The PDK used here is ASAP7 with modified .lib files: the timing, capacitance and power values were changed, while the .lef, .gds and wire RC files are unchanged. All results below are for the modified .lib, and differ from what the original PDK gives.

`config.mk`:
```
export PLATFORM = asap7
export DESIGN_NAME = fifo_wr_arbiter
export DESIGN_NICKNAME = d
export VERILOG_FILES = /design/src/rtl/fifo_wr_arbiter.sv
export SDC_FILE = /design/constraint.sdc
export NUM_CORES = 1
export LEC_CHECK = 0
export BC_NLDM_LIB_FILES = /design/modified/asap7sc7p5t_AO_RVT_FF_nldm_211120.lib /design/modified/asap7sc7p5t_INVBUF_RVT_FF_nldm_220122.lib /design/modified/asap7sc7p5t_OA_RVT_FF_nldm_211120.lib /design/modified/asap7sc7p5t_SIMPLE_RVT_FF_nldm_211120.lib /design/modified/asap7sc7p5t_SEQ_RVT_FF_nldm_220123.lib
export BUFFER_PORTS_ARGS = -buffer_cell BUFx2_ASAP7_75t_R
export CORE_UTILIZATION = 46
export CORNER = BC
export CTS_BUF_LIST = BUFx4_ASAP7_75t_R
export CTS_CLUSTER_DIAMETER = 15
export CTS_CLUSTER_SIZE = 8
export DETAILED_ROUTE_END_ITERATION = 12
export GPL_TIMING_DRIVEN = 1
export PLACE_DENSITY_LB_ADDON = 0.12
export REMOVE_ABC_BUFFERS = 1
export SETUP_SLACK_MARGIN = 5.0
export SYNTH_ARGS = -nofsm -noshare
export SYNTH_HDL_FRONTEND = slang
export SYNTH_SLANG_ARGS = --single-unit
export TNS_END_PERCENT = 30
```
`constraint.sdc`:
```
# times in ps, capacitances in fF
create_clock -name clk -period 280 [get_ports clk]
set_input_delay 56 -clock clk [delete_from_list [all_inputs] [get_ports clk]]
set_output_delay 56 -clock clk [all_outputs]
set_load 1 [all_outputs]
```
`src/rtl/fifo_wr_arbiter.sv`:
```
// fifo_wr_arbiter: bounded-burst round-robin sharing of one FIFO write port among N producers; FIFO_ARB_PRIO0_EN makes requester 0 high priority
module fifo_wr_arbiter #(
   parameter int N          = 4,
   parameter int DATA_WIDTH = 8,
   parameter int BURST      = 4
) (
   input  logic                      clk,
   input  logic                      rst,
   input  logic [N-1:0]              req,
   input  logic [N*DATA_WIDTH-1:0]   req_data,
   output logic [N-1:0]              gnt,
   input  logic                      fifo_full,
   output logic                      fifo_w_en,
   output logic [DATA_WIDTH-1:0]     fifo_data_in,
   output logic [$clog2(N)-1:0]      owner,
   output logic                      owner_valid
);
   localparam int W  = $clog2(N);
   localparam int BW = $clog2(BURST) + 1;
   localparam logic [BW-1:0] BMAX = BW'(BURST);

   logic [BW-1:0] burst_cnt, bump;
   logic [W-1:0]  rr_ptr, rr_sel, idx, sel, nxt_ptr;
   logic          found, cont, p0, acc, same;

   // first requester at or after rr_ptr, modulo N
   always_comb begin
      rr_sel = '0;
      found  = 1'b0;
      idx    = '0;
      for (int k = 0; k < N; k++) begin
         idx = W'((int'(rr_ptr) + k) % N);
         if (!found && req[idx]) begin
            rr_sel = idx;
            found  = 1'b1;
         end
      end
   end

`ifdef FIFO_ARB_PRIO0_EN
   assign p0 = req[0];
`else
   assign p0 = 1'b0;
`endif

   assign cont    = owner_valid && req[owner] && burst_cnt < BMAX;
   assign sel     = p0 ? '0 : cont ? owner : rr_sel;
   assign acc     = !rst && !fifo_full && (p0 || cont || found);
   assign same    = owner_valid && sel == owner;
   assign bump    = burst_cnt + 1'b1;
   assign nxt_ptr = (sel == W'(N - 1)) ? '0 : sel + 1'b1;

   // grant and FIFO write are combinational so ownership changes cost no cycle
   always_comb begin
      gnt          = acc ? N'(1) << sel : '0;
      fifo_w_en    = acc;
      fifo_data_in = acc ? req_data[sel*DATA_WIDTH +: DATA_WIDTH] : '0;
   end

   // ownership, burst budget and round-robin pointer; full stalls hold everything except release-on-drop
   always_ff @(posedge clk or posedge rst) begin
      if (rst) begin
         owner       <= '0;
         owner_valid <= 1'b0;
         burst_cnt   <= '0;
         rr_ptr      <= '0;
      end else if (acc) begin
         if (!p0)
            rr_ptr <= nxt_ptr;
         if (same) begin
            burst_cnt   <= bump;
            owner_valid <= bump != BMAX;
         end else begin
            owner       <= sel;
            burst_cnt   <= BW'(1);
            owner_valid <= BMAX != BW'(1);
         end
      end else if (owner_valid && !req[owner]) begin
         owner_valid <= 1'b0;
      end
   end
endmodule

```
`asap7_excerpts/config.mk`:
```
# From asap7/config.mk (excerpt)
# A value set with ?= is a default, which the design's own settings replace.
export DONT_USE_CELLS          = *x1p*_ASAP7* *xp*_ASAP7*
export DONT_USE_CELLS          += SDF* ICG*
export IO_PLACER_H             ?= M4
export IO_PLACER_V             ?= M5
export MIN_ROUTING_LAYER       ?= M2
export MIN_CLK_ROUTING_LAYER   ?= M4
export MAX_ROUTING_LAYER       ?= M7
```
`asap7_excerpts/tech.lef`:
```
# From asap7/lef/asap7_tech_1x_201209.lef (excerpt)
LAYER M1
  TYPE ROUTING ;
  DIRECTION VERTICAL ;
  PITCH 0.036 ;
  WIDTH 0.018 ;
END M1
LAYER M2
  TYPE ROUTING ;
  DIRECTION HORIZONTAL ;
  WIDTH 0.018 ;
  PITCH 0.045 0.036 ;
END M2
LAYER M3
  TYPE ROUTING ;
  DIRECTION VERTICAL ;
  PITCH 0.036 ;
  WIDTH 0.018 ;
END M3
LAYER M4
  TYPE ROUTING ;
  DIRECTION HORIZONTAL ;
  PITCH 0.048 ;
  WIDTH 0.024 ;
END M4
LAYER M5
  TYPE ROUTING ;
  DIRECTION VERTICAL ;
  PITCH 0.048 ;
  WIDTH 0.024 ;
END M5
LAYER M6
  TYPE ROUTING ;
  DIRECTION HORIZONTAL ;
  PITCH 0.064 ;
  WIDTH 0.032 ;
END M6
LAYER M7
  TYPE ROUTING ;
  DIRECTION VERTICAL ;
  PITCH 0.064 ;
  WIDTH 0.032 ;
  TYPE ROUTING ;
  DIRECTION VERTICAL ;
END M7
# From asap7/lef/asap7sc7p5t_28_R_1x_220121a.lef (excerpt)
SITE asap7sc7p5t
  CLASS CORE ;
  SIZE 0.054 BY 0.270 ;
END asap7sc7p5t
```
`asap7_excerpts/setRC.tcl`:
```
# From asap7/setRC.tcl (excerpt)
# Resistance in kohm and capacitance in fF, per um of wire. Final timing uses extracted values instead.
set_layer_rc -layer M2 -resistance 4.62311E-02 -capacitance 1.84542E-01
set_layer_rc -layer M3 -resistance 3.63251E-02 -capacitance 1.53955E-01
set_layer_rc -layer M4 -resistance 2.03083E-02 -capacitance 1.89434E-01
set_layer_rc -layer M5 -resistance 1.93005E-02 -capacitance 1.71593E-01
set_layer_rc -layer M6 -resistance 1.18619E-02 -capacitance 1.76146E-01
set_layer_rc -layer M7 -resistance 1.25311E-02 -capacitance 1.47030E-01
set_wire_rc -signal -resistance 3.23151E-02 -capacitance 1.73323E-01
set_wire_rc -clock -resistance 5.13971E-02 -capacitance 1.44549E-01
```
`asap7_excerpts/modified/cells.lib`:
```
/* Modified .lib (not the original ASAP7 values) */
/* An excerpt, not the whole library; the values are the modified ones that the flow read. It holds,
   for a selection of cell families, the type with the most instances after synthesis (run 1). It
   also covers part of the worst setup path after layout (run 1). Some of that path's arcs have
   their delay table, with only the index points near the path's slews and loads. Of an arc's
   conditions, only those that set its delay on the path are kept. Further tables are examples, with
   their first few index points only. Units and nominal conditions, the same in each file, are given
   once. Everything else is left out. */
/* /design/modified/asap7sc7p5t_AO_RVT_FF_nldm_211120.lib (modified) */
library (asap7sc7p5t_AO_RVT_FF_nldm_211120) {
  delay_model : table_lookup;
  capacitive_load_unit (1,ff);
  leakage_power_unit : "1pW";
  time_unit : "1ps";
  voltage_unit : "1V";
  input_threshold_pct_fall : 50;
  input_threshold_pct_rise : 50;
  nom_voltage : 0.77;
  output_threshold_pct_fall : 50;
  output_threshold_pct_rise : 50;
  slew_lower_threshold_pct_fall : 10;
  slew_lower_threshold_pct_rise : 10;
  slew_upper_threshold_pct_fall : 90;
  slew_upper_threshold_pct_rise : 90;
  lu_table_template (delay_template_7x7_x1) {
    variable_1 : input_net_transition;
    variable_2 : total_output_net_capacitance;
  }
  power_lut_template (power_template_7x7_x1) {
    variable_1 : input_transition_time;
    variable_2 : total_output_net_capacitance;
  }
  cell (AO21x1_ASAP7_75t_R) {
    area : 0.08748;
    leakage_power () {
      value : 41.0076;
    }
    pin (Y) {
      direction : output;
      function : "(A1 * A2) + (B)";
      timing () {
        related_pin : "B";
        timing_sense : positive_unate;
        timing_type : combinational;
        when : "(!A1 * A2)";
        cell_fall (delay_template_7x7_x1) {
          index_1 ("10, 20");
          index_2 ("0.72, 1.44, 2.88");
          values ( \
            "14.9737, 17.0054, 20.5219", \
            "16.916, 18.968, 22.5057" \
          );
        }
      }
      internal_power () {
        related_pin : "B";
        when : "(!A1 * !A2)";
        rise_power (power_template_7x7_x1) {
          index_1 ("5, 10, 20");
          index_2 ("0.72, 1.44, 2.88");
          values ( \
            "0.104633, 0.109555, 0.113824", \
            "0.0996089, 0.103659, 0.108078", \
            "0.0966672, 0.100339, 0.105005" \
          );
        }
      }
    }
    pin (A1) {
      direction : input;
      capacitance : 0.558007;
    }
    pin (A2) {
      direction : input;
      capacitance : 0.570756;
    }
    pin (B) {
      direction : input;
      capacitance : 0.571017;
    }
  }
  cell (AO22x2_ASAP7_75t_R) {
    area : 0.1458;
    pin (Y) {
      direction : output;
      function : "(A1 * A2) + (B1 * B2)";
      timing () {
        related_pin : "A1";
        timing_sense : positive_unate;
        timing_type : combinational;
        when : "(A2 * !B1 * B2)";
        cell_fall (delay_template_7x7_x1) {
          index_1 ("10, 20, 40");
          index_2 ("2.88, 5.76, 11.52");
          values ( \
            "21.4004, 25.2824, 32.0632", \
            "23.6225, 27.4373, 34.2062", \
            "27.3848, 31.2909, 38.1218" \
          );
        }
      }
      timing () {
        related_pin : "A2";
        timing_sense : positive_unate;
        timing_type : combinational;
        when : "(A1 * !B1 * B2)";
        cell_fall (delay_template_7x7_x1) {
          index_1 ("5, 10, 20");
          index_2 ("1.44, 2.88");
          values ( \
            "17.3348, 19.6739", \
            "18.3942, 20.7258", \
            "20.4975, 22.8207" \
          );
        }
      }
    }
    pin (A1) {
      direction : input;
      capacitance : 0.515434;
    }
    pin (A2) {
      direction : input;
      capacitance : 0.560199;
    }
    pin (B1) {
      direction : input;
      capacitance : 0.548443;
    }
    pin (B2) {
      direction : input;
      capacitance : 0.583889;
    }
  }
}
/* /design/modified/asap7sc7p5t_INVBUF_RVT_FF_nldm_220122.lib (modified) */
library (asap7sc7p5t_INVBUF_RVT_FF_nldm_211120) {
  lu_table_template (delay_template_7x7_x1) {
    variable_1 : input_net_transition;
    variable_2 : total_output_net_capacitance;
  }
  cell (BUFx3_ASAP7_75t_R) {
    area : 0.08748;
    leakage_power () {
      value : 96.5441;
    }
    pin (Y) {
      direction : output;
      function : "A";
    }
    pin (A) {
      direction : input;
      capacitance : 0.644967;
    }
  }
  cell (BUFx6f_ASAP7_75t_R) {
    area : 0.1458;
    pin (Y) {
      direction : output;
      function : "A";
      timing () {
        related_pin : "A";
        timing_sense : positive_unate;
        timing_type : combinational;
        cell_fall (delay_template_7x7_x1) {
          index_1 ("5, 10, 20, 40");
          index_2 ("2.88, 5.76");
          values ( \
            "16.3269, 18.6102", \
            "18.7111, 20.9777", \
            "23.0168, 25.3186", \
            "29.1966, 31.626" \
          );
        }
      }
    }
    pin (A) {
      direction : input;
      capacitance : 1.23984;
    }
  }
  cell (INVx1_ASAP7_75t_R) {
    area : 0.04374;
    leakage_power () {
      value : 24.4622;
    }
    pin (Y) {
      direction : output;
      function : "!A";
      timing () {
        related_pin : "A";
        timing_sense : negative_unate;
        timing_type : combinational;
        cell_rise (delay_template_7x7_x1) {
          index_1 ("5, 10");
          index_2 ("0.72, 1.44, 2.88");
          values ( \
            "5.25102, 7.24765, 11.1574", \
            "6.74533, 8.94786, 12.84" \
          );
        }
      }
    }
    pin (A) {
      direction : input;
      capacitance : 0.772599;
    }
  }
}
/* /design/modified/asap7sc7p5t_OA_RVT_FF_nldm_211120.lib (modified) */
library (asap7sc7p5t_OA_RVT_FF_nldm_211120) {
  lu_table_template (delay_template_7x7_x1) {
    variable_1 : input_net_transition;
    variable_2 : total_output_net_capacitance;
  }
  power_lut_template (power_template_7x7_x1) {
    variable_1 : input_transition_time;
    variable_2 : total_output_net_capacitance;
  }
  cell (OA211x2_ASAP7_75t_R) {
    area : 0.11664;
    leakage_power () {
      value : 93.3895;
    }
    pin (Y) {
      direction : output;
      function : "(A1 * B * C) + (A2 * B * C)";
      timing () {
        related_pin : "A1";
        timing_sense : positive_unate;
        timing_type : combinational;
        cell_fall (delay_template_7x7_x1) {
          index_1 ("10, 20, 40");
          index_2 ("1.44, 2.88, 5.76");
          values ( \
            "27.5908, 30.892, 36.2514", \
            "30.134, 33.4154, 38.7602", \
            "34.9641, 38.3089, 43.698" \
          );
        }
      }
      internal_power () {
        related_pin : "C";
        when : "(!A1 * A2 * B)";
        rise_power (power_template_7x7_x1) {
          index_1 ("5, 10, 20");
          index_2 ("1.44, 2.88, 5.76");
          values ( \
            "0.222521, 0.228338, 0.237292", \
            "0.220458, 0.226078, 0.235109", \
            "0.217896, 0.222645, 0.225414" \
          );
        }
      }
    }
    pin (A1) {
      direction : input;
      capacitance : 0.476226;
    }
    pin (A2) {
      direction : input;
      capacitance : 0.501969;
    }
    pin (B) {
      direction : input;
      capacitance : 0.384575;
    }
    pin (C) {
      direction : input;
      capacitance : 0.39359;
    }
  }
}
/* /design/modified/asap7sc7p5t_SIMPLE_RVT_FF_nldm_211120.lib (modified) */
library (asap7sc7p5t_SIMPLE_RVT_FF_nldm_250407) {
  lu_table_template (delay_template_7x7) {
    variable_1 : input_net_transition;
    variable_2 : total_output_net_capacitance;
  }
  cell (AND2x2_ASAP7_75t_R) {
    area : 0.08748;
    cell_leakage_power : 53.0059;
    leakage_power () {
      value : 53.0059;
    }
    pin (Y) {
      direction : output;
      function : "(A * B)";
      timing () {
        related_pin : "B";
        timing_sense : positive_unate;
        timing_type : combinational;
        cell_fall (delay_template_7x7) {
          index_1 ("20, 40, 80");
          index_2 ("1.44, 2.88, 5.76");
          values ( \
            "21.2096, 23.7274, 28.0674", \
            "26.6449, 29.3219, 33.7715", \
            "34.3294, 37.2142, 41.8955" \
          );
        }
      }
    }
    pin (A) {
      direction : input;
      capacitance : 0.51463;
    }
    pin (B) {
      direction : input;
      capacitance : 0.52508;
    }
  }
  cell (NAND2x1_ASAP7_75t_R) {
    area : 0.08748;
    cell_leakage_power : 38.7021;
    leakage_power () {
      value : 38.7021;
    }
    pin (Y) {
      direction : output;
      function : "(!A) + (!B)";
      timing () {
        related_pin : "A";
        timing_sense : negative_unate;
        timing_type : combinational;
        cell_rise (delay_template_7x7) {
          index_1 ("5, 10");
          index_2 ("0.72, 1.44, 2.88");
          values ( \
            "8.84063, 11.1232, 15.5602", \
            "10.7091, 13.0053, 17.4726" \
          );
        }
      }
    }
    pin (A) {
      direction : input;
      capacitance : 1.18688;
    }
    pin (B) {
      direction : input;
      capacitance : 1.1886;
    }
  }
  cell (NOR2x1_ASAP7_75t_R) {
    area : 0.08748;
    cell_leakage_power : 28.8999;
    leakage_power () {
      value : 28.8999;
    }
    pin (Y) {
      direction : output;
      function : "(!A * !B)";
      timing () {
        related_pin : "A";
        timing_sense : negative_unate;
        timing_type : combinational;
        cell_rise (delay_template_7x7) {
          index_1 ("5, 10");
          index_2 ("0.72, 1.44, 2.88");
          values ( \
            "8.10003, 10.3552, 14.766", \
            "9.55497, 11.8821, 16.315" \
          );
        }
      }
    }
    pin (A) {
      direction : input;
      capacitance : 1.27464;
    }
    pin (B) {
      direction : input;
      capacitance : 1.2919;
    }
  }
  cell (OR3x1_ASAP7_75t_R) {
    area : 0.08748;
    cell_leakage_power : 42.2279;
    leakage_power () {
      value : 42.2279;
    }
    pin (Y) {
      direction : output;
      function : "(A) + (B) + (C)";
      timing () {
        related_pin : "A";
        timing_sense : positive_unate;
        timing_type : combinational;
        cell_rise (delay_template_7x7) {
          index_1 ("5, 10, 20");
          index_2 ("0.72, 1.44, 2.88");
          values ( \
            "12.8813, 15.5653, 20.5959", \
            "14.6959, 17.3833, 22.4236", \
            "17.1745, 19.9006, 25.0099" \
          );
        }
      }
    }
    pin (A) {
      direction : input;
      capacitance : 0.549104;
    }
    pin (B) {
      direction : input;
      capacitance : 0.515077;
    }
    pin (C) {
      direction : input;
      capacitance : 0.542865;
    }
  }
  cell (TIEHIx1_ASAP7_75t_R) {
    area : 0.04374;
    cell_leakage_power : 0.536205;
    leakage_power () {
      value : 0.536205;
    }
    pin (H) {
      direction : output;
      function : "1";
    }
  }
}
/* /design/modified/asap7sc7p5t_SEQ_RVT_FF_nldm_220123.lib (modified) */
library (asap7sc7p5t_SEQ_RVT_FF_nldm_220123) {
  lu_table_template (delay_template_7x7) {
    variable_1 : input_net_transition;
    variable_2 : total_output_net_capacitance;
  }
  power_lut_template (passive_power_template_7x1) {
    variable_1 : input_transition_time;
  }
  cell (DFFASRHQNx1_ASAP7_75t_R) {
    area : 0.37908;
    leakage_power () {
      value : 133.47;
    }
    pin (QN) {
      direction : output;
      function : "IQN";
      timing () {
        related_pin : "CLK";
        timing_sense : non_unate;
        timing_type : rising_edge;
        cell_fall (delay_template_7x7) {
          index_1 ("10, 20, 40");
          index_2 ("2.88, 5.76");
          values ( \
            "53.124, 63.7174", \
            "56.209, 66.803", \
            "60.7604, 71.3629" \
          );
        }
      }
    }
    pin (CLK) {
      direction : input;
      capacitance : 0.457868;
      internal_power () {
        when : "(!D * !RESETN * !SETN * !QN)";
        rise_power (passive_power_template_7x1) {
          index_1 ("5, 10, 20");
          values ( \
            "0.357915, 0.352736, 0.34772" \
          );
        }
      }
    }
    pin (D) {
      direction : input;
      capacitance : 0.56732;
    }
    pin (RESETN) {
      direction : input;
      capacitance : 0.730647;
    }
    pin (SETN) {
      direction : input;
      capacitance : 1.05966;
    }
    ff (IQN,IQNN) {
      clear : "!SETN";
      clocked_on : "CLK";
      next_state : "!D";
      preset : "!RESETN";
    }
  }
}
```
# results with the modified .lib
Cells and area after synthesis (run 1), for the excerpt's cell types.
Cells by type: AO21x1 (number 20, area of all instances 1.750 um2); OA211x2 (number 17, area of all instances 1.983 um2); AND2x2 (number 11, area of all instances 0.962 um2); INVx1 (number 10, area of all instances 0.437 um2); AO22x2 (number 9, area of all instances 1.312 um2); DFFASRHQNx1 (number 8, area of all instances 3.033 um2); NAND2x1 (number 6, area of all instances 0.525 um2); OR3x1 (number 5, area of all instances 0.437 um2); BUFx3 (number 4, area of all instances 0.350 um2); BUFx6f (number 3, area of all instances 0.437 um2); NOR2x1 (number 3, area of all instances 0.262 um2); TIEHIx1 (number 1, area of all instances 0.044 um2); other types (18) (number 47, area of all instances 5.220 um2); all cells (number 144, area of all instances 16.752 um2).

Cell delays on the worst setup path of the routed design (run 1). Extracted parasitics: loads include the wires, and delays are computed at the effective capacitance, not at the whole load.

Kind: register -> output. Launch clock arrival: 48.5 ps.

Arcs: DFFASRHQNx1 (timing arc CLK->QN, transitions rise->fall, wire delay to the input 0.0 ps, input slew 12.8 ps, output load 3.79 fF, arc delay 57.2 ps); AND2x2 (timing arc B->Y, transitions fall->fall, wire delay to the input 0.3 ps, input slew 35.6 ps, output load 0.64 fF, arc delay 24.0 ps); AO21x2 (timing arc B->Y, transitions fall->fall, wire delay to the input 0.0 ps, input slew 7.0 ps, output load 3.51 fF, arc delay 20.3 ps); AO22x2 (timing arc A1->Y, transitions fall->fall, wire delay to the input 0.4 ps, input slew 12.8 ps, output load 8.59 fF, arc delay 28.8 ps); BUFx6f (timing arc A->Y, transitions fall->fall, wire delay to the input 1.1 ps, input slew 25.5 ps, output load 3.99 fF, arc delay 25.5 ps); OA211x2 (timing arc A1->Y, transitions fall->fall, wire delay to the input 0.3 ps, input slew 10.4 ps, output load 0.68 fF, arc delay 25.9 ps); AO21x1 (timing arc B->Y, transitions fall->fall, wire delay to the input 0.1 ps, input slew 10.9 ps, output load 0.84 fF, arc delay 15.5 ps); AO22x2 (timing arc A2->Y, transitions fall->fall, wire delay to the input 0.1 ps, input slew 7.5 ps, output load 1.39 fF, arc delay 17.7 ps); BUFx6f (timing arc A->Y, transitions fall->fall, wire delay to the input 0.1 ps, input slew 7.8 ps, output load 1.23 fF, arc delay 16.3 ps).

Arrival: 282.2 ps. Required time: 224.0 ps. Slack: -58.2 ps.

# results with the modified .lib
==> metrics.txt, run 1 <==
GRT M4 Usage 0.0138; htree depth 1; flop2flop setup slack a little under 20 ps; Hold Vio Cnt, Final 0; Setup violations, final 12; synthesized area per cell 0.116 sq um; I/O pin cnt 55; Internal Pwr Total about 0.4 mW; post-route ant nets 0; Critical Path Slowest Stage Cell DFFASRHQNx1; Yosys warning total 1; clock skew about 1.2 ps; PortBufs 54; ant diodes 0; Multi-input gate area between 10 and 15 sq um; Clock Tree Buf Depth 2; Period Utilization, post-route 1.21; gpl congestion ~0.53; clock latency on the worst-skew pair 49 ps; Max Cap Viol 0; maximum number of pins on one net before global-route repair 19; worst min-delay path class in -> async; Reg clk slew, reported paths approximately 13 ps; Die Area 64.5 sq um; commonest non-fill, non-tap cell in the layout BUFx2; Clk pwr share 0.067; row cnt 22; Comb power frac 0.794; most frequent cells in the layout BUFx2 (46), BUFx3 (29), AO21x1 (20), OA211x2 (17), AND2x2 (11); M2 Use GR 0.182; share of cells above drive strength 1 0.622; net switching power about 0.25 mW; Final Cell Area between 20 and 30 sq um; Starting DRT DRC Count 20; Final Util 0.708; critical path required time 224 ps; Min Clock Period, post-route roughly 340 ps; Leakage roughly 11 nW; VDD IR max 6710 uV; Max Transition Viols Final 0; Mapped Cells ~140; Top delay family on crit path compound AO/OA/AOI/OAI gates; outcome finished, violations left; Worst Tran Pin Value 49.3 ps; sequential share of power 0.139; global-route wire length before repair between 700 and 800 microns; Cell Area, Placed approximately 24 sq um; CTS tree done; grt M3 use 0.183; CP bufs+invs 2; Most used DFF post-synth DFFASRHQNx1; dpl hpwl about 370 microns; fillers 220; critical path arrival roughly 280 ps; Area growth syn-to-layout 50.6%; Worst Setup Start Kind flip-flop; Setup CP Type reg -> out; endpoint class of the critical path output pin; Core ar. about 36 sq um; Design Power between 0.6 and 0.7 mW; via count 1,778; register area between 3 and 4 sq um; power per cell area approximately 26,000 nW/um^2; Root Driver BUFx4; RSZ-0062 raised after global routing yes; via density per instance 6.49; Total Wirelength between 400 and 500 microns; vias in the first global route 1,700; asr flop ratio synth 1.00; Post-Syn Area roughly 17 sq um; Nets roughly 270; hold_buf cts 0; chip width approximately 8 microns; sw frac 0.383; total CTS buffers 3; Avg WL per Cell between 1.5 and 2 microns; worst r2r src owner[0]; die span in y 8.03 microns; worst stage delay on the critical path between 50 and 60 ps; Worst Reg-to-Reg Cells 7; failing checks setup timing; PnR worst setup slack -58.2 ps; Pre-antenna DRT Iters 2; global route overflow 0; CP max FO 8; r2r endpoint burst_cnt[0]; # DRC 0; cell-by-cell listing of the critical path AND2x2, AO21x2, AO22x2, BUFx6f, OA211x2, AO21x1, AO22x2, BUFx6f; sequential element share of the synthesized area 0.181; clock sinks 8; Slew headroom 0.846; synthesized flop and latch total 8; unique cell type count in the Yosys netlist 30; GRT Util Overall 0.0858; busiest layer in global routing M3; Initial Utilization 0.471; Max Freq around 3.0 GHz
logic make-up after synthesis:
family / Yosys count / share of synthesized area
compound gates: 65 / 0.460
simple gates: 46 / 0.255
buf+inv: 24 / 0.101
flops: 8 / 0.181
other cells: 1 / 0.00261
how the worst max path moves through the flow:
| stage | start | endpoint | slack [ps] | cells after the start |
|---|---|---|---|---|
| after detailed placement | req[0] | fifo_data_in[4] | -35 | 9 |
| after global routing | owner[0] | fifo_data_in[7] | -63 | 8 |
| after CTS | owner[0] | fifo_data_in[2] | -58 | 8 |
| after global placement | req[0] | fifo_data_in[0] | -32 | 9 |
| after floorplan | rr_ptr[0] | fifo_data_in[0] | -6 | 6 |
| final | owner[0] | fifo_data_in[2] | -58 | 8 |
Yosys cell counts, types with 2 or more instances:
| cell | count | share of area |
|---|---|---|
| AO21x1 | 20 | 0.10 |
| OA211x2 | 17 | 0.12 |
| AND2x2 | 11 | 0.057 |
| AND3x1 | 10 | 0.052 |
| INVx1 | 10 | 0.026 |
| AO22x2 | 9 | 0.078 |
| DFFASRHQNx1 | 8 | 0.18 |
| NAND2x1 | 6 | 0.031 |
| OR3x1 | 5 | 0.026 |
| AND4x1 | 4 | 0.024 |
| AO221x1 | 4 | 0.035 |
| BUFx3 | 4 | 0.021 |
| OA21x2 | 4 | 0.024 |
| AOI21x1 | 3 | 0.021 |
| AOI22x1 | 3 | 0.026 |
| BUFx2 | 3 | 0.013 |
| BUFx6f | 3 | 0.026 |
| INVx2 | 3 | 0.010 |
| NOR2x1 | 3 | 0.016 |
| OA31x2 | 2 | 0.026 |
| OR2x2 | 2 | 0.010 |
| OR4x1 | 2 | 0.012 |
routing by layer:
metal,vias up,wire (microns)
M4,42,31
M2,922,162
M1,708,-
M7,-,0
M5,0,28
M3,106,233
M6,0,0
area by class of cell:
| type | count | share of cell area |
|---|---|---|
| repair buffers | 85 | 0.291 |
| well taps | 44 | 0.0509 |
| clock buffers | 3 | 0.0121 |
| flip-flops and latches | 8 | 0.120 |
| tie cells | 8 | 0.0139 |
| inverters | 14 | 0.0272 |
| multi-input cells | 112 | 0.484 |
power by group through the flow:
| stage | clock, mW | sequential, mW | combinational (mW) |
|---|---|---|---|
| floorplan | 0 | 0.0944 | 0.299 |
| finish | 0.0434 | 0.0902 | 0.514 |
| global placement | 0 | 0.0904 | 0.476 |
| detailed placement | 0 | 0.0912 | 0.483 |
| global route | 0.0446 | 0.0912 | 0.532 |
| CTS | 0.0436 | 0.0901 | 0.510 |
metrics by stage:
stage / cells / hold WS, ps / setup TNS [ps] / setup slack, ps
after floorplan: 141 / 47.2 / -46.1 / -5.76
after global routing: 274 / 21.7 / -711 / -63.4
final: 274 / 20.7 / -644 / -58.2
after detailed placement: 267 / 60.5 / -394 / -35.2
after CTS: 273 / 20.5 / -644 / -57.7
after global placement: 267 / 60.1 / -364 / -32.5
registers in the layout (all words and copies together) (netlist names):
signal / flops
burst_cnt: 3
owner: 2
rr_ptr: 2
owner_valid: 1
what timing repair did:
| item | 4_1_cts | 5_1_grt |
|---|---|---|
| gates resized for setup | 14 | 0 |
| gates cloned | 1 | 0 |
| setup buffers | 2 | 1 |
| endpoints found under the setup margin | 12 | 12 |
| pin swaps | 3 | 0 |
Note: power is estimated with default switching activity, not from simulation.
==> inputs of run 2 (changes only) <==
--- a/config.mk
+++ b/config.mk
@@ -7,14 +7,13 @@
 export LEC_CHECK = 0
 export BC_NLDM_LIB_FILES = /design/modified/asap7sc7p5t_AO_RVT_FF_nldm_211120.lib /design/modified/asap7sc7p5t_INVBUF_RVT_FF_nldm_220122.lib /design/modified/asap7sc7p5t_OA_RVT_FF_nldm_211120.lib /design/modified/asap7sc7p5t_SIMPLE_RVT_FF_nldm_211120.lib /design/modified/asap7sc7p5t_SEQ_RVT_FF_nldm_220123.lib
 export BUFFER_PORTS_ARGS = -buffer_cell BUFx2_ASAP7_75t_R
-export CORE_UTILIZATION = 46
+export CORE_UTILIZATION = 45
 export CORNER = BC
-export CTS_BUF_LIST = BUFx4_ASAP7_75t_R
 export CTS_CLUSTER_DIAMETER = 15
 export CTS_CLUSTER_SIZE = 8
 export DETAILED_ROUTE_END_ITERATION = 12
 export GPL_TIMING_DRIVEN = 1
-export PLACE_DENSITY_LB_ADDON = 0.12
+export PLACE_DENSITY_LB_ADDON = 0.2
 export REMOVE_ABC_BUFFERS = 1
 export SETUP_SLACK_MARGIN = 5.0
 export SYNTH_ARGS = -nofsm -noshare
# results with the modified .lib
==> run 2 against run 1 <==
Effect of this change:
- the flow still finishes with violations (setup timing)
- clock-buffer cell count did not move
- non-clock buffer count did not move
- design area barely moved
- clock power fell by 31%
- core utilization fell by 0.67 points
- largest cell class unchanged
- via count fell by 0.56%
- global-route usage barely moved
- die area rose by 1.7%
- critical path type unchanged
- combinational power rose by 2%
- sequential cell count did not move
==> metrics.txt, run 2 (synthesis gave the netlist of run 1 again) <==
WP depth 8 (unchanged); Critical Path Slowest Stage Cell DFFASRHQNx1 (unchanged); chip width 8.10 microns (was 8.03 microns); endpoint class of the critical path output pin (unchanged); Worst Setup Start Kind flip-flop (unchanged); r2r endpoint burst_cnt[0] (unchanged); worst slack, placed -34.8 ps (was -35.2 ps); critical path required time 224 ps (about the same); Core ar. 35.9 sq um (was 35.6 sq um); worst stage delay on the critical path 57 ps (about the same); Slew headroom 0.849 (was 0.846); worst r2r src owner[0] (unchanged); critical path arrival 271 ps (was 282 ps); cell-by-cell listing of the critical path AND2x2, AO21x2, AO22x2, BUFx6f, OA211x2, AO21x1, AO22x2, BUFx3 (was AND2x2, AO21x2, AO22x2, BUFx6f, OA211x2, AO21x1, AO22x2, BUFx6f); maximum number of pins on one net before global-route repair 16 (was 19); Max Freq 3.06 GHz (was 2.96 GHz); power per cell area 25,500 nW/um^2 (was 25,700 nW/um^2); via count 1,768 (was 1,778); clock sinks 8 (unchanged); Max Cap Viol 0 (unchanged); CTS tree done (unchanged); top flop regs burst_cnt: 3 flops, owner: 2 flops, rr_ptr: 2 flops (unchanged); Leakage 10.6 nW (about the same); Nets 270 (was 271); Hold Vio Cnt, Final 0 (unchanged); Min Clock Period, post-route 327 ps (was 338 ps); total CTS buffers 3 (unchanged); Period Utilization, post-route 1.17 (was 1.21); outcome finished, violations left (unchanged); CP max FO 7 (was 8); via density per instance 6.48 (was 6.49); vias in the first global route 1,784 (was 1,700); Setup violations, final 12 (unchanged); ant diodes 0 (unchanged); Hold WS 29.6 ps (was 20.7 ps); gpl congestion 0.486 (was 0.531); RSZ-0062 raised after global routing yes (unchanged); global-route wire length before repair 747 microns (was 737 microns); critical path's most frequent cell AO22x2; Area growth syn-to-layout 50.5% (was 50.6%); PnR worst setup slack -47.1 ps (was -58.2 ps); fillers 205 (was 220); fin cells 273 (was 274); Root Driver BUFx2 (was BUFx4); htree depth 1 (unchanged); row cnt 22 (unchanged); Avg WL per Cell 1.68 microns (was 1.66 microns); most frequent cells in the layout BUFx2 (49), BUFx3 (27), AO21x1 (20), OA211x2 (17), BUFx6f (12) (was BUFx2 (46), BUFx3 (29), AO21x1 (20), OA211x2 (17), AND2x2 (11)); clock latency on the worst-skew pair 39 ps (was 49 ps); Most flops, register burst_cnt (unchanged); dpl hpwl 380 microns (was 373 microns); Starting DRT DRC Count 43 (was 20); Max Transition Viols Final 0 (unchanged); CP bufs+invs 2 (unchanged); share of cells above drive strength 1 0.620 (was 0.622); Pre-antenna DRT Iters 6 (was 2); Design Power 0.644 mW (was 0.648 mW); post-route ant nets 0 (unchanged); commonest non-fill, non-tap cell in the layout BUFx2 (unchanged); clock skew 1.73 ps (was 1.20 ps); Initial Utilization 0.466 (was 0.471); Clock Tree Buf Depth 2 (unchanged); Setup CP Type reg -> out (unchanged); flop2flop setup slack 22 ps (was 20 ps); Worst Tran Pin Value 48.4 ps (was 49.3 ps); Worst Reg-to-Reg Cells 7 (unchanged); setup TNS -517 ps (was -644 ps); Total Wirelength 459 microns (was 456 microns); failing checks setup timing (unchanged); VDD IR max 7120 uV (was 6710 uV); # DRC 0 (unchanged); placed instance count 269 (was 267); Die Area 65.6 sq um (was 64.5 sq um); I/O pin cnt 55 (unchanged); Top delay family on crit path compound AO/OA/AOI/OAI gates (unchanged); hold_buf cts 0 (unchanged); global route overflow 0 (unchanged); PortBufs 54 (unchanged); Reg clk slew, reported paths 15 ps (was 13 ps); worst min-delay path class in -> async (unchanged); GRT Util Overall 0.0862 (was 0.0858); die span in y 8.10 microns (was 8.03 microns); max reg flops 3 (unchanged)
-- run 2: cell types whose count changed in the layout (fill, tap and decap cells not counted) --
| cell | delta |
|---|---|
| BUFx3 | -2 |
| AND3x2 | -1 |
| BUFx4 | -3 |
| AND2x2 | -1 |
| BUFx2 | +3 |
| BUFx6f | +2 |
| AND2x4 | +1 |
-- run 2: repair_timing --
item,in CTS,in global routing
gates resized for setup,15,5
hold endpoints to repair,0,0
setup endpoints to repair,12,12
pin swaps,3,1
setup buffers,1,0
gates cloned,0,0
-- run 2: how the worst max path moves through the flow --
stage / startpoint / to / slack (ps)
5_1_grt: owner[0] / fifo_data_in[0] / -53
6_report: owner[0] / fifo_data_in[0] / -47
4_1_cts: owner[0] / fifo_data_in[2] / -45
3_3_place_gp: req[0] / fifo_data_in[1] / -32
3_5_place_dp: req[0] / fifo_data_in[7] / -35
2_1_floorplan: rr_ptr[0] / fifo_data_in[0] / -6
-- run 2: power breakdown --
part	leakage (nW)	total (mW)	internal [mW]	switching [mW]
Sequential	0.648	0.0919	0.0706	0.0212
Clock	0.0965	0.0299	0.0165	0.0134
Combinational	9.85	0.522	0.307	0.215
Total	10.6	0.644	0.394	0.250
-- run 2: stage by stage --
stage,cell area (sq um),util
global placement,24.2,0.673
detailed placement,24.2,0.673
finish,25.2,0.702
CTS,24.9,0.694
floorplan,16.1,-
global route,25.2,0.702
-- run 2: layout make-up --
cell class,instances,area [sq um],share of cell area
Inverter,14,0.685,0.0272
Tap cell,44,1.28,0.0509
Sequential cell,8,3.03,0.120
Timing Repair Buffer,85,7.46,0.296
Clock buffer,3,0.219,0.00868
Tie cell,8,0.350,0.0139
Multi-Input combinational cell,111,12.2,0.483
-- run 2: layer usage --
| metal | wire [microns] | global-route usage | share of wire | vias to the layer above |
|---|---|---|---|---|
| M1 | - | - | - | 704 |
| M2 | 143 | 0.162 | 0.31 | 903 |
| M3 | 239 | 0.194 | 0.52 | 115 |
| M4 | 32 | 0.0162 | 0.070 | 46 |
| M5 | 42 | 0.0459 | 0.092 | 0 |
| M6 | 0 | 0 | 0 | 0 |
| M7 | 0 | 0 | 0 | - |
